File: src/rtl/lift_pkg.sv
// Package shared by the lift call scheduler slice.
// Holds the FSM state type, default parameter values and a small width helper.
package lift_pkg;

  typedef enum logic [1:0] {
    IDLE = 2'd0,
    MOVE = 2'd1,
    DOOR = 2'd2
  } lift_state_e;

  localparam int N_FLOORS_DEF   = 8;
  localparam int FLOOR_W_DEF    = 3;
  localparam int HOME_FLOOR_DEF = 1;
  localparam int TRAVEL_CYC_DEF = 4;
  localparam int DOOR_CYC_DEF   = 3;

  // Counter width able to hold 0..cycles-1; never narrower than one bit.
  function automatic int cnt_width(input int cycles);
    return (cycles > 2) ? $clog2(cycles) : 1;
  endfunction

endpackage : lift_pkg

File: src/rtl/lift_call_scheduler_if.sv
// Button-side and status-side signals of the lift call scheduler.
//   hall_req / car_req : per-floor call inputs (level or pulse)
//   floor_o            : current car floor
//   dir_up_o           : 1 = travelling / last travelled up
//   moving_o           : car is between floors
//   door_open_o        : door is open
//   busy_o             : FSM not idle or calls pending
//   pending_o          : latched, not yet served calls
// master = button/display side, slave = scheduler.
interface lift_call_scheduler_if #(
  parameter int N_FLOORS = lift_pkg::N_FLOORS_DEF,
  parameter int FLOOR_W  = lift_pkg::FLOOR_W_DEF
);

  logic [N_FLOORS-1:0] hall_req;
  logic [N_FLOORS-1:0] car_req;
  logic [FLOOR_W-1:0]  floor_o;
  logic                dir_up_o;
  logic                moving_o;
  logic                door_open_o;
  logic                busy_o;
  logic [N_FLOORS-1:0] pending_o;

  modport master (
    output hall_req, car_req,
    input  floor_o, dir_up_o, moving_o, door_open_o, busy_o, pending_o
  );

  modport slave (
    input  hall_req, car_req,
    output floor_o, dir_up_o, moving_o, door_open_o, busy_o, pending_o
  );

endinterface : lift_call_scheduler_if

File: src/rtl/lift_req_tracker.sv
// Pending-call register for the lift scheduler.
// OR-latches hall and cabin calls, clears the bit of the current floor while
// the door is open (clear beats a simultaneous new call), and derives the
// here / above / below flags from the registered pending vector.
//   clk, rst   : clock, synchronous active-high reset
//   hall_req   : hall calls per floor
//   car_req    : cabin calls per floor
//   clr_en     : door open this cycle -> absorb call at floor_i
//   floor_i    : current car floor
//   pending_o  : registered pending calls
//   here_o     : call pending at floor_i
//   above_o    : call pending at a floor above floor_i
//   below_o    : call pending at a floor below floor_i
module lift_req_tracker #(
  parameter int N_FLOORS = lift_pkg::N_FLOORS_DEF,
  parameter int FLOOR_W  = lift_pkg::FLOOR_W_DEF
) (
  input  logic                clk,
  input  logic                rst,
  input  logic [N_FLOORS-1:0] hall_req,
  input  logic [N_FLOORS-1:0] car_req,
  input  logic                clr_en,
  input  logic [FLOOR_W-1:0]  floor_i,
  output logic [N_FLOORS-1:0] pending_o,
  output logic                here_o,
  output logic                above_o,
  output logic                below_o
);

  logic [N_FLOORS-1:0] pending_q;
  logic [N_FLOORS-1:0] pending_d;
  logic [N_FLOORS-1:0] clr;

  // NOTE: every variable assigned in always_comb gets a default first, so no
  // path leaves it unassigned and no latch is inferred.
  always_comb begin
    clr = '0;
    if (clr_en) clr[floor_i] = 1'b1;
    pending_d = (pending_q | hall_req | car_req) & ~clr;
  end

  // NOTE: this vector is reset because a reset must drop every call; it is
  // a handful of flops, not a memory array.
  // NOTE: sequential state uses non-blocking assignments so all flops update
  // together from pre-edge values.
  always_ff @(posedge clk) begin
    if (rst) pending_q <= '0;
    else     pending_q <= pending_d;
  end

  always_comb begin
    above_o = 1'b0;
    below_o = 1'b0;
    for (int i = 0; i < N_FLOORS; i++) begin
      if (pending_q[i] && (FLOOR_W'(i) > floor_i)) above_o = 1'b1;
      if (pending_q[i] && (FLOOR_W'(i) < floor_i)) below_o = 1'b1;
    end
  end

  assign here_o    = pending_q[floor_i];
  assign pending_o = pending_q;

endmodule : lift_req_tracker

File: src/rtl/lift_call_scheduler.sv
// Single-car lift scheduler (SCAN policy).
// Keeps travelling in the current direction while calls lie ahead, reverses
// otherwise, steps one floor every TRAVEL_CYC cycles and holds the door open
// for DOOR_CYC cycles at each served floor.
//   clk : clock, rising edge
//   rst : synchronous reset, active-high
//   bus : lift_call_scheduler_if.slave (call inputs, floor/status outputs)
module lift_call_scheduler
  import lift_pkg::*;
#(
  parameter int N_FLOORS   = N_FLOORS_DEF,
  parameter int FLOOR_W    = FLOOR_W_DEF,
  parameter int HOME_FLOOR = HOME_FLOOR_DEF,
  parameter int TRAVEL_CYC = TRAVEL_CYC_DEF,
  parameter int DOOR_CYC   = DOOR_CYC_DEF
) (
  input  logic                  clk,
  input  logic                  rst,
  lift_call_scheduler_if.slave  bus
);

  localparam int TRAVEL_W = cnt_width(TRAVEL_CYC);
  localparam int DOOR_W   = cnt_width(DOOR_CYC);

  localparam logic [TRAVEL_W-1:0] TRAVEL_LOAD = TRAVEL_W'(TRAVEL_CYC - 1);
  localparam logic [DOOR_W-1:0]   DOOR_LOAD   = DOOR_W'(DOOR_CYC - 1);

  lift_state_e         state_q,      state_d;
  logic [FLOOR_W-1:0]  floor_q,      floor_d;
  logic                dir_up_q,     dir_up_d;
  logic [TRAVEL_W-1:0] travel_cnt_q, travel_cnt_d;
  logic [DOOR_W-1:0]   door_cnt_q,   door_cnt_d;

  logic [N_FLOORS-1:0] pending;
  logic                here;
  logic                above;
  logic                below;
  logic                ahead;
  logic                behind;

  lift_req_tracker #(
    .N_FLOORS (N_FLOORS),
    .FLOOR_W  (FLOOR_W)
  ) u_req_tracker (
    .clk       (clk),
    .rst       (rst),
    .hall_req  (bus.hall_req),
    .car_req   (bus.car_req),
    .clr_en    (state_q == DOOR),
    .floor_i   (floor_q),
    .pending_o (pending),
    .here_o    (here),
    .above_o   (above),
    .below_o   (below)
  );

  // Calls relative to the current direction of travel.
  assign ahead  = dir_up_q ? above : below;
  assign behind = dir_up_q ? below : above;

  always_comb begin
    state_d      = state_q;
    floor_d      = floor_q;
    dir_up_d     = dir_up_q;
    travel_cnt_d = travel_cnt_q;
    door_cnt_d   = door_cnt_q;

    unique case (state_q)
      IDLE: begin
        if (here) begin
          state_d    = DOOR;
          door_cnt_d = DOOR_LOAD;
        end else if (above && (dir_up_q || !below)) begin
          state_d      = MOVE;
          dir_up_d     = 1'b1;
          travel_cnt_d = TRAVEL_LOAD;
        end else if (below) begin
          state_d      = MOVE;
          dir_up_d     = 1'b0;
          travel_cnt_d = TRAVEL_LOAD;
        end
      end

      MOVE: begin
        if (travel_cnt_q == '0) begin
          // A move is only ever started toward a pending call, and calls are
          // cleared only in DOOR, so the step stays inside 0..N_FLOORS-1.
          floor_d      = dir_up_q ? floor_q + FLOOR_W'(1) : floor_q - FLOOR_W'(1);
          travel_cnt_d = TRAVEL_LOAD;
          if (pending[floor_d]) begin
            state_d    = DOOR;
            door_cnt_d = DOOR_LOAD;
          end
        end else begin
          travel_cnt_d = travel_cnt_q - TRAVEL_W'(1);
        end
      end

      DOOR: begin
        // Timer is loaded once on entry; calls at this floor do not extend it.
        if (door_cnt_q == '0) begin
          if (ahead) begin
            state_d      = MOVE;
            travel_cnt_d = TRAVEL_LOAD;
          end else if (behind) begin
            state_d      = MOVE;
            dir_up_d     = ~dir_up_q;
            travel_cnt_d = TRAVEL_LOAD;
          end else begin
            state_d = IDLE;
          end
        end else begin
          door_cnt_d = door_cnt_q - DOOR_W'(1);
        end
      end

      default: state_d = IDLE;
    endcase
  end

  always_ff @(posedge clk) begin
    if (rst) begin
      state_q      <= IDLE;
      floor_q      <= FLOOR_W'(HOME_FLOOR);
      dir_up_q     <= 1'b1;
      travel_cnt_q <= '0;
      door_cnt_q   <= '0;
    end else begin
      state_q      <= state_d;
      floor_q      <= floor_d;
      dir_up_q     <= dir_up_d;
      travel_cnt_q <= travel_cnt_d;
      door_cnt_q   <= door_cnt_d;
    end
  end

  floor_in_range_a : assert property (
    @(posedge clk) disable iff (rst) int'(floor_q) < N_FLOORS
  );

  assign bus.floor_o     = floor_q;
  assign bus.dir_up_o    = dir_up_q;
  assign bus.moving_o    = (state_q == MOVE);
  assign bus.door_open_o = (state_q == DOOR);
  assign bus.busy_o      = (state_q != IDLE) || (|pending);
  assign bus.pending_o   = pending;

endmodule : lift_call_scheduler

File: src/flat_wrapper.sv
// flat-port wrapper written by rule: the top's interface ports become plain ports
module lift_call_scheduler_flat import lift_pkg::*;
#(
  parameter int N_FLOORS   = N_FLOORS_DEF,
  parameter int FLOOR_W    = FLOOR_W_DEF,
  parameter int HOME_FLOOR = HOME_FLOOR_DEF,
  parameter int TRAVEL_CYC = TRAVEL_CYC_DEF,
  parameter int DOOR_CYC   = DOOR_CYC_DEF
)
  (clk, rst, bus_hall_req, bus_car_req, bus_floor_o, bus_dir_up_o, bus_moving_o, bus_door_open_o, bus_busy_o, bus_pending_o);
  lift_call_scheduler_if #(.N_FLOORS(N_FLOORS), .FLOOR_W(FLOOR_W)) bus_i ();
  input  logic clk;
  input  logic rst;
  input wire logic [$bits(bus_i.hall_req)-1:0] bus_hall_req;
  input wire logic [$bits(bus_i.car_req)-1:0] bus_car_req;
  output wire logic [$bits(bus_i.floor_o)-1:0] bus_floor_o;
  output wire logic [$bits(bus_i.dir_up_o)-1:0] bus_dir_up_o;
  output wire logic [$bits(bus_i.moving_o)-1:0] bus_moving_o;
  output wire logic [$bits(bus_i.door_open_o)-1:0] bus_door_open_o;
  output wire logic [$bits(bus_i.busy_o)-1:0] bus_busy_o;
  output wire logic [$bits(bus_i.pending_o)-1:0] bus_pending_o;
  assign bus_i.hall_req = bus_hall_req;
  assign bus_i.car_req = bus_car_req;
  assign bus_floor_o = bus_i.floor_o;
  assign bus_dir_up_o = bus_i.dir_up_o;
  assign bus_moving_o = bus_i.moving_o;
  assign bus_door_open_o = bus_i.door_open_o;
  assign bus_busy_o = bus_i.busy_o;
  assign bus_pending_o = bus_i.pending_o;
  lift_call_scheduler #(.N_FLOORS(N_FLOORS), .FLOOR_W(FLOOR_W), .HOME_FLOOR(HOME_FLOOR), .TRAVEL_CYC(TRAVEL_CYC), .DOOR_CYC(DOOR_CYC)) u_core (.clk(clk), .rst(rst), .bus(bus_i));
endmodule
File: config.mk
export PLATFORM = ihp-sg13g2
export DESIGN_NAME = lift_call_scheduler_flat
export DESIGN_NICKNAME = d
export VERILOG_FILES = /design/src/rtl/lift_pkg.sv /design/src/rtl/lift_call_scheduler_if.sv /design/src/rtl/lift_req_tracker.sv /design/src/rtl/lift_call_scheduler.sv /design/src/flat_wrapper.sv
export SDC_FILE = /design/constraint.sdc
export NUM_CORES = 1
export LEC_CHECK = 0
export ABC_AREA = 1
export BUFFER_PORTS_ARGS = -buffer_cell sg13g2_buf_2
export CAP_MARGIN = 20
export CORE_UTILIZATION = 35
export DETAILED_ROUTE_END_ITERATION = 10
export MAX_ROUTING_LAYER = Metal4
export SLEW_MARGIN = 0
export SYNTH_ARGS = -nofsm -noshare
export SYNTH_HDL_FRONTEND = slang
export SYNTH_SLANG_ARGS = --single-unit
File: constraint.sdc
create_clock -name clk -period 1.5 [get_ports clk]
set_input_delay 0.225 -clock clk [delete_from_list [all_inputs] [get_ports clk]]
set_output_delay 0.225 -clock clk [all_outputs]
set_load 0.02 [all_outputs]
==> results by group, run 1 <==
STA
  • Relative slew margins: 93.13%
  • Worst Clk Skew: 0.002174 ns
  • Crit path time final: 1.448 ns
  • Fin crit share: 96.55%
  • Final Setup Violations: 0
  • Setup_tns: 0 ns
  • Max-fanout violation count: 0
  • Max Slew Vio Count: 0
  • Final Hold Vio Count: 0
  • Worst Max-Slew Pin Slew: 0.1722 ns
  • Max Freq: 690.5 MHz

Finish
  • Commonest cells after routing, fill and taps aside: 39 x nand2_1, 32 x buf_2, 24 x buf_1, 22 x inv_1, 20 x nand3_1
  • Fin util: 46.05%
  • Diodes inserted: 0
  • Most common cell after layout, fill and taps aside: nand2_1
  • Final Net Count: 288
  • Share of cells above drive strength 1: 22.96%
  • Layout area overhead: 24.20%

Min path
  • HP Class: in -> reg
  • Worst Hold Path EP: u_core.travel_cnt_q[0]
  • Hold Path Stages: 2
  • HP Start: rst

Place
  • Final GP Congestion: 0.6018
  • PortBufs: 32
  • Detailed Place HPWL: 4219 microns

Power
  • Leakage power: 227.8 nW
  • Worst vdd ir: 5.573 mV
  • PD cells: 694.6 mW/mm^2

Die
  • Number of I/O pins: 33
  • Die H: 118.6 microns
  • # rows: 21
  • Die ar.: 0.01406 sq mm
  • Initial Util: 37.08%
  • Core ar.: 0.006592 sq mm
  • N_taps: 0
  • DIE WIDTH: 118.6 microns

GRT
  • Global-route wire length before repair: 8762 microns
  • Vias in the first global route: 1,449
  • Antenna violations before repair: 0
  • Gr usage total: 7.899%
  • Global route overflow: 0
  • Largest net degree at the start of global routing: 9

Worst setup path
  • Arrival time worst endpoint: 1.22 ns
  • Crit Reg-Reg Endpoint: u_core.door_cnt_q[0]
  • RR Startpoint: u_core.bus.floor_o[1]
  • Crit path capture type: primary output
  • Startpoint class of the critical path: flop
  • R2R Setup Slk: 0.21 ns
  • CP Data Required Time: 1.27 ns
  • Type of the worst setup path: reg -> out
  • Critical-path maximum fanout: 8
  • Worst Reg-to-Reg Cells: 12

Route
  • DRT Pass-1 Iters: 4
  • Routed len/inst: 20.15 microns
  • Drt total wl: 5440 microns
  • Vias: 1,434
  • Drt initial violations: 140
  • ANT nets after route: 0
  • Via/cell ratio: 5.311
  • Residual DRC: 0

Status
  • Status: finished, final reports clean

Yosys
  • Top_reg_cell synth: dfrbpq_1
  • Post-synthesis compound-gate area fraction: 13.07%
  • Avg Cell Area, Syn: 12.66 sq um
  • Synth cell types: 27
  • Post-Syn Area: 0.002444 sq mm
  • Fraction of synthesized area in multiplexers: 0%
  • Post-synthesis simple-gate area fraction: 39.20%
  • Seq/Total Area, Yosys: 36.08%
  • Synth Instances: 193
  • #FFs+latches synth: 18
  • Largest family of logic cells by synthesized area: simple AND/OR/NAND/NOR gates
  • Synth warn: 1
  • XOR/XNOR Fraction of Synth Area: 0%

Clock tree
  • TritonCTS Buffers: 5
  • # clock sinks: 18
  • CTS tree: done
  • Root Buffer: buf_4
  • H-Tree Depth: 2
  • Hold_buf cts: 0
  • Skew-Pair Late Insertion Delay: 0.19 ns
  • Clk buf depth: 2
  • Clock-pin slew on the worst setup and hold paths: 0.04 ns

Flow run
  • Max-cap viol count: 0
[state kept, by name, summed over array words and instances, names as in the netlist]
signal                          cells
u_core.state_q                      2
u_core.door_cnt_q                   2
u_core.u_req_tracker.pending_o      8
u_core.travel_cnt_q                 2
u_core.bus.dir_up_o                 1
u_core.bus.floor_o                  3
[layout make-up]
class / count / area (sq um)
fill: 448 / 3556
multi-input combinational: 144 / 1288
sequential: 18 / 887.2
timing repair buffer: 58 / 493.5
inverter: 25 / 152.4
tie: 18 / 130.6
clock buffer: 5 / 72.58
clock inverter: 2 / 10.89
[timing repair]
item / in CTS / in global routing
pin swaps: 0 / 3
endpoints found under the setup margin: 1 / 1
setup buffers: 0 / 16
gates resized for setup: 2 / 9
[critical path: stages, from the launching register on]
cell and delay [ns]:
dfrbpq_2 0.25, buf_1 0.09, buf_1 0.06, buf_1 0.06
buf_1 0.06, buf_1 0.06, buf_1 0.07, buf_1 0.07
buf_1 0.06, buf_1 0.07, buf_1 0.07, buf_2 0.10
[per-layer routing]
metal / wire length (microns) / up-vias / part of all wire (%) / track usage, %
Metal2: 2833 / 609 / 52 / 14.06
Metal5: 0 / - / 0 / -
Metal4: 253 / 0 / 4.7 / 0.2710
Metal3: 2353 / 33 / 43 / 9.005
Metal1: - / 792 / - / -
[cells by family (layout without fill, tap and decap cells)]
logic type	after synthesis	after routing
compound gates	34	34
buf+inv	30	90
flops	18	18
other cells	1	18
simple gates	110	110
[report_power, final]
group / switching, W / internal (W)
Clock: 0.000116 / 0.000126
Combinational: 0.000597 / 0.000381
Sequential: 0.0000835 / 0.000804
Total: 0.000796 / 0.00131
[synth_stat cells (2+ instances only)]
| master | count | area share, % |
|---|---|---|
| nand3_1 | 20 | 7.4 |
| nand2b_1 | 2 | 0.74 |
| nand2_2 | 6 | 2.7 |
| nor3_1 | 17 | 6.3 |
| buf_16 | 2 | 3.7 |
| nor2_2 | 3 | 1.3 |
| nand2b_2 | 2 | 1.2 |
| nor4_1 | 5 | 2.2 |
| and2_1 | 2 | 0.74 |
| nor2_1 | 10 | 3.0 |
| inv_2 | 3 | 0.89 |
| inv_1 | 21 | 4.7 |
| a21oi_1 | 16 | 5.9 |
| dfrbpq_1 | 18 | 36 |
| o21ai_1 | 16 | 5.9 |
| nand2_1 | 39 | 12 |
[how the worst max path moves through the flow]
| stage | depth (start not counted) | slack [ns] | endpoint | from |
|---|---|---|---|---|
| 2_1_floorplan | 12 | 0.31 | u_core.travel_cnt_q[0] | u_core.bus.floor_o[0] |
| 3_3_place_gp | 11 | 0.21 | u_core.travel_cnt_q[0] | u_core.bus.floor_o[2] |
| 3_5_place_dp | 11 | 0.16 | u_core.travel_cnt_q[0] | u_core.bus.floor_o[2] |
| 4_1_cts | 8 | 0.002 | bus_busy_o | u_core.bus.floor_o[1] |
| 5_1_grt | 11 | -0.03 | bus_floor_o[1] | u_core.bus.floor_o[1] |
| 6_report | 11 | 0.05 | bus_floor_o[1] | u_core.bus.floor_o[1] |
[metrics by stage]
| step | cells | total power, W | setup WS, ns | hold WS (ns) | instance area (sq um) |
|---|---|---|---|---|---|
| after global routing | 270 | 0.002297 | -0.02805 | 0.2229 | 3035 |
| after floorplan | 210 | 0.001613 | 0.3114 | 0.2837 | 2567 |
| after detailed placement | 247 | 0.001781 | 0.1603 | 0.3133 | 2800 |
| after CTS | 254 | 0.002039 | 0.002081 | 0.2160 | 2887 |
| after global placement | 247 | 0.001778 | 0.2149 | 0.3180 | 2800 |
| final | 270 | 0.002108 | 0.05178 | 0.2229 | 3035 |
(Power assumes the default switching activity.)
==> run 2: changes to the inputs <==
- CORE_MARGIN: default -> 20
- SYNTH_HIERARCHICAL: default -> 1
==> run 2 against run 1 <==
  * Synthesized cell count increased by 1.0%
  * Combinational power shrank 18%
  * Clock skew is 0.0049 ns higher
  * Flip-flop and latch count is the same
  * Hold slack improved by 0.0041 ns
  * Wire length down 6.1%
  * Core utilization shrank 1.3 points
  * Clock-buffer cell count did not move
  * Sequential power decreased by 0.9%
  * Critical path type is now reg -> reg
  * Largest cell class unchanged
  * Highest routed layer unchanged
==> results by group, run 2 <==
Status
  • Status: finished, final reports clean

GRT
  • Vias in the first global route: 1,428
  • Antenna violations before repair: 0
  • Gr usage total: 6.819%
  • Largest net degree at the start of global routing: 9
  • Global route overflow: 0
  • Global-route wire length before repair: 8359 microns

Worst setup path
  • R2R Setup Slk: 0.14 ns
  • Type of the worst setup path: reg -> reg
  • CP Data Required Time: 1.57 ns
  • Crit path capture type: flop
  • Critical-path maximum fanout: 8
  • Worst Reg-to-Reg Cells: 12
  • Arrival time worst endpoint: 1.43 ns
  • Crit Reg-Reg Endpoint: u_core/bus.dir_up_o
  • RR Startpoint: u_core/bus.floor_o[2]
  • Startpoint class of the critical path: flop

Route
  • Drt total wl: 5109 microns
  • Residual DRC: 0
  • Drt initial violations: 75
  • DRT Pass-1 Iters: 4
  • Routed len/inst: 19.96 microns
  • Via/cell ratio: 5.293
  • ANT nets after route: 0
  • Vias: 1,355

Die
  • Initial Util: 36.85%
  • Number of I/O pins: 33
  • DIE WIDTH: 123.1 microns
  • # rows: 21
  • Die H: 123.1 microns
  • Die ar.: 0.01515 sq mm
  • N_taps: 0
  • Core ar.: 0.006554 sq mm

STA
  • Max-fanout violation count: 0
  • Worst Max-Slew Pin Slew: 0.2207 ns
  • Relative slew margins: 91.20%
  • Fin crit share: 90.68%
  • Final Hold Vio Count: 0
  • WHS: 0.2269 ns
  • Max Slew Vio Count: 0
  • Max Freq: 735.2 MHz
  • Crit path time final: 1.360 ns
  • Setup slack after layout: 0.1398 ns
  • Final Setup Violations: 0
  • Worst Clk Skew: 0.007116 ns

Yosys
  • Synth warn: 5
  • Post-synthesis compound-gate area fraction: 12.47%
  • Synth cell types: 24
  • Area leader, netlist: dfrbpq_1
  • Top cell type's share of synthesized area: 36.51%
  • Synth Instances: 195
  • Post-synthesis simple-gate area fraction: 42.60%
  • Avg Cell Area, Syn: 12.38 sq um
  • #FFs+latches synth: 18
  • XOR/XNOR Fraction of Synth Area: 0.6011%
  • Most instantiated cells after synthesis: 41 x nand2_1, 18 x dfrbpq_1, 17 x inv_1, 17 x nor2_1, 17 x nor3_1
  • Post-Syn Area: 0.002415 sq mm
  • Largest family of logic cells by synthesized area: simple AND/OR/NAND/NOR gates
  • Fraction of synthesized area in multiplexers: 0%
  • Top_reg_cell synth: dfrbpq_1
  • Seq/Total Area, Yosys: 36.51%
  • Synth area leaders: dfrbpq_1 37%, nand2_1 12%, nor3_1 6.4%
  • Most frequent cell after synthesis: nand2_1

Power
  • Cell Int Power: 0.001245 W
  • Sequential share of power: 45.7%
  • Clk pwr share: 12.6%
  • Leakage power: 232.8 nW
  • Worst vdd ir: 6.291 mV
  • Switching Fraction: 35.34%
  • Net Sw Power: 0.0006808 W
  • Total power: 0.001926 W
  • Comb power frac: 41.7%
  • PD cells: 656.6 mW/mm^2

Clock tree
  • CTS tree: done
  • Root Buffer: buf_4
  • # clock sinks: 18
  • Hold_buf cts: 0
  • Clock-pin slew on the worst setup and hold paths: 0.04 ns
  • Post-cts gate resize count: 0
  • H-Tree Depth: 2
  • Clk buf depth: 2
  • TritonCTS Buffers: 5
  • Setup Fix Bufs, Post-CTS: 0
  • Skew-Pair Late Insertion Delay: 0.19 ns

Place
  • Dpl ws: 0.1224 ns
  • Area after DPL: 0.002843 sq mm
  • Detailed Place HPWL: 4125 microns
  • Final GP Congestion: 0.6645
  • PortBufs: 32

Finish
  • Commonest cells after routing, fill and taps aside: 41 x nand2_1, 33 x buf_2, 19 x inv_1, 18 x tiehi
  • Share of cells above drive strength 1: 25.00%
  • Final Net Count: 274
  • Fin area: 0.002934 sq mm
  • Number of flip-flops in the largest register: 8
  • Most common cell after layout, fill and taps aside: nand2_1
  • Diodes inserted: 0
  • Layout area overhead: 21.49%

Min path
  • HP Start: rst
  • HP Class: in -> reg
  • Hold Path Stages: 2
  • Worst Hold Path EP: u_core/u_req_tracker/pending_o[0]

Flow run
  • Max-cap viol count: 0
[run 2: cell count changes after synthesis, moves of 2 or more]
cell      delta
nor2b_2      +3
nand2b_2     -2
nor2_1       +7
nand2_2      +6
nor2b_1      +2
nand2_1      +2
o21ai_1      -2
inv_1        -4
nor4_1       -3
nand3_1      -4
[run 2: cell type report]
| cell class | instances | area (sq um) |
|---|---|---|
| fill | 436 | 3620 |
| tie | 18 | 130.6 |
| sequential | 18 | 883.6 |
| timing repair buffer | 39 | 359.3 |
| clock inverter | 2 | 10.89 |
| clock buffer | 5 | 72.58 |
| inverter | 21 | 128.8 |
| multi-input combinational | 153 | 1348 |
[run 2: per-stage QoR]
| stage | util (%) | std cells | TNS, ns |
|---|---|---|---|
| floorplan | - | 211 | 0 |
| global placement | 43.38 | 249 | 0 |
| detailed placement | 43.38 | 249 | 0 |
| CTS | 44.66 | 256 | 0 |
| global route | 44.77 | 256 | -0.0002944 |
| finish | 44.77 | 256 | 0 |
[run 2: critical path, cell delays in order (launching register included)]
cell and delay (ns):
dfrbpq_1 0.29, nand2_2 0.15, inv_1 0.06, nand2_1 0.06, nand2_1 0.04, nor2b_1 0.03, nand2_1 0.05, nor2_2 0.06
o21ai_1 0.13, nand3_1 0.12, nand2b_1 0.11, a21oi_1 0.07, nand3b_1 0.08
[run 2: metal layers]
layer   track usage (%)  wire (microns)  up-vias
Metal4                0              99        0
Metal5                -               0        -
Metal1                -               -      759
Metal3            7.983            2313       16
Metal2            12.08            2696      580
[run 2: worst max path at each step]
stage / start / to / slack (ns) / depth (start not counted)
6_report: u_core/bus.floor_o[2] / u_core/bus.dir_up_o / 0.14 / 12
3_3_place_gp: u_core/bus.floor_o[1] / u_core/door_cnt_q[0] / 0.13 / 11
3_5_place_dp: u_core/bus.floor_o[1] / u_core/door_cnt_q[0] / 0.12 / 11
2_1_floorplan: u_core/bus.floor_o[0] / u_core/bus.dir_up_o / 0.09 / 12
5_1_grt: u_core/bus.floor_o[2] / u_core/bus.dir_up_o / -0.0003 / 11
4_1_cts: u_core/bus.floor_o[1] / u_core/door_cnt_q[0] / 0.11 / 11
[run 2: power by group through the flow]
stage	Clock (W)	Combinational, W	Sequential, W
5_1_grt	0.000270	0.000911	0.000893
6_report	0.000243	0.000803	0.000880
2_1_floorplan	0	0.000581	0.000906
4_1_cts	0.000249	0.000808	0.000878
3_5_place_dp	0	0.000805	0.000885
3_3_place_gp	0	0.000801	0.000883
[run 2: kinds of logic (layout without fill, tap and decap cells)]
logic type / Yosys count / after routing
and+or+nand+nor: 120 / 120
AOI/OAI and AO/OA: 32 / 32
buffers and inverters: 22 / 67
DFF: 18 / 18
other: 2 / 18
xor gates and xnor gates: 1 / 1
==> run 3: changes to the inputs <==
- CAP_MARGIN: 20 -> 5
- CTS_CLUSTER_DIAMETER: default -> 150
- clock period: 1.5 -> 1.4 ns (I/O delays scaled with it)
==> run 3 against run 2 <==
  * Clock power grew 7%
  * Sequential share of layout area shrank 0.68 points
  * Clock-buffer cell count is the same
  * Flip-flop and latch count is the same
  * Cell area grew 2.7%
  * Largest cell class unchanged
  * Setup slack lost 0.035 ns
  * Critical endpoint unchanged
  * Sequential power grew 6.6%
  * Combinational power grew 15%
  * Maximum frequency grew 5.0%
  * Largest power group unchanged
  * Via count grew 3.3%
==> results by group, run 3 (same netlist as run 2, synthesis figures left out) <==
Status
  • Status: finished, final reports clean

Clock tree
  • Skew-Pair Late Insertion Delay: 0.19 ns
  • Root Buffer: buf_4
  • CTS tree: done
  • Clock-pin slew on the worst setup and hold paths: 0.04 ns
  • H-Tree Depth: 2
  • Clk buf depth: 2
  • TritonCTS Buffers: 5
  • # clock sinks: 18

Route
  • Drt initial violations: 80
  • DRT Pass-1 Iters: 4
  • Routed len/inst: 19.57 microns
  • Residual DRC: 0
  • Via/cell ratio: 5.323
  • Drt total wl: 5147 microns
  • Vias: 1,400
  • ANT nets after route: 0

Finish
  • Commonest cells after routing, fill and taps aside: 40 x nand2_1, 32 x buf_2, 19 x inv_1, 18 x tiehi, 17 x nor3_1
  • Final Net Count: 281
  • Share of cells above drive strength 1: 25.86%
  • Layout area overhead: 24.79%
  • Diodes inserted: 0
  • Fin area: 0.003014 sq mm
  • Number of flip-flops in the largest register: 8
  • Most common cell after layout, fill and taps aside: nand2_1

Worst setup path
  • Crit path capture type: flop
  • Critical-path maximum fanout: 5
  • Arrival time worst endpoint: 1.36 ns
  • CP Buf/Inv Count: 2
  • Startpoint class of the critical path: flop
  • WP depth: 11
  • Slowest CP cell: dfrbpq_2
  • Crit path max-delay family: simple AND/OR/NAND/NOR gates
  • CP startpoint: u_core/bus.floor_o[0]
  • RR Startpoint: u_core/bus.floor_o[0]
  • R2R Setup Slk: 0.10 ns
  • Worst Reg-to-Reg Cells: 11
  • CP peak stage delay: 0.21 ns
  • Crit Reg-Reg Endpoint: u_core/bus.dir_up_o
  • Worst Setup EP: u_core/bus.dir_up_o
  • CP Cell Sequence: buf_8, buf_1, nand2_1, a21oi_1, nor2_1, nand2_1, o21ai_1, nand3_1, nand2b_1, a21oi_1, nand3b_1
  • Type of the worst setup path: reg -> reg
  • CP Data Required Time: 1.47 ns

STA
  • Final Setup Violations: 0
  • Fin crit share: 92.52%
  • Relative slew margins: 89.66%
  • Worst Max-Slew Pin Slew: 0.2594 ns
  • Worst Clk Skew: 0.004707 ns
  • Max Freq: 772.0 MHz
  • Max-fanout violation count: 0
  • RSZ-0062 raised after global routing: no
  • Final Hold Vio Count: 0
  • Crit path time final: 1.295 ns
  • Max Slew Vio Count: 0
  • Setup_tns: 0 ns

GRT
  • Global route overflow: 0
  • Grt Metal4 use: 0%
  • Metal2 usage: 12.24%
  • Gr usage total: 6.902%
  • GRT busiest layer: Metal2
  • GR Util Metal3: 8.076%
  • Antenna violations before repair: 0
  • Vias in the first global route: 1,469
  • Global-route wire length before repair: 8668 microns
  • Largest net degree at the start of global routing: 9

Die
  • Core ar.: 0.006554 sq mm
  • Initial Util: 36.85%
  • N_taps: 0
  • # rows: 21
  • Die ar.: 0.01515 sq mm
  • Number of I/O pins: 33
  • DIE WIDTH: 123.1 microns
  • Die H: 123.1 microns

Power
  • Leakage power: 228.1 nW
  • Worst vdd ir: 8.062 mV
  • PD cells: 703.4 mW/mm^2

Place
  • Area after DPL: 0.002859 sq mm
  • Detailed Place HPWL: 4117 microns
  • PortBufs: 32
  • Final GP Congestion: 0.6505

Flow run
  • Max-cap viol count: 0

Min path
  • HP Class: in -> reg
[run 3: through the flow]
stage          instances  utilization, %  worst slack (ns)  hold slack, ns  power [W]
2_1_floorplan        211               -           0.06559          0.2627   0.001593
3_3_place_gp         251           43.63           0.05341          0.3043   0.001813
3_5_place_dp         251           43.63          0.005702          0.3064   0.001820
4_1_cts              258           44.93           0.02437          0.1884   0.002089
5_1_grt              263           45.99           0.01429          0.2003   0.002273
6_report             263           45.99            0.1047          0.1906   0.002120
[run 3: final cells by class]
class                           instances  area [sq um]
Fill cell                             441          3540
Multi-Input combinational cell        153          1352
Sequential cell                        18         887.2
Timing Repair Buffer                   46         431.8
Tie cell                               18         130.6
Inverter                               21         128.8
Clock buffer                            5         72.58
Clock inverter                          2         10.89
[run 3: power breakdown]
part           internal (W)  switching [W]
registers          0.000849      0.0000885
clock network      0.000135       0.000124
logic              0.000383       0.000539
total               0.00137       0.000752
[run 3: repair_timing]
item                       4_1_cts  5_1_grt
pin swaps                        0        2
hold buffers                     0        0
setup buffers                    0        5
setup endpoints to repair        3        5
resized for setup                1        5
[run 3: layer usage]
layer / share of wire, % / wire [microns] / vias to the layer above
Metal5: 0 / 0 / -
Metal1: - / - / 772
Metal3: 45 / 2325 / 17
Metal4: 1.2 / 62 / 0
Metal2: 54 / 2758 / 611
[run 3: worst min-delay path by stage]
| stage | from | depth (start not counted) | end |
|---|---|---|---|
| 2_1_floorplan | rst | 1 | u_core/travel_cnt_q[0] |
| 3_3_place_gp | u_core/travel_cnt_q[1] | 2 | u_core/travel_cnt_q[1] |
| 3_5_place_dp | u_core/travel_cnt_q[1] | 2 | u_core/travel_cnt_q[1] |
| 4_1_cts | rst | 2 | u_core/state_q[1] |
| 5_1_grt | rst | 2 | u_core/state_q[1] |
| 6_report | rst | 2 | u_core/state_q[1] |
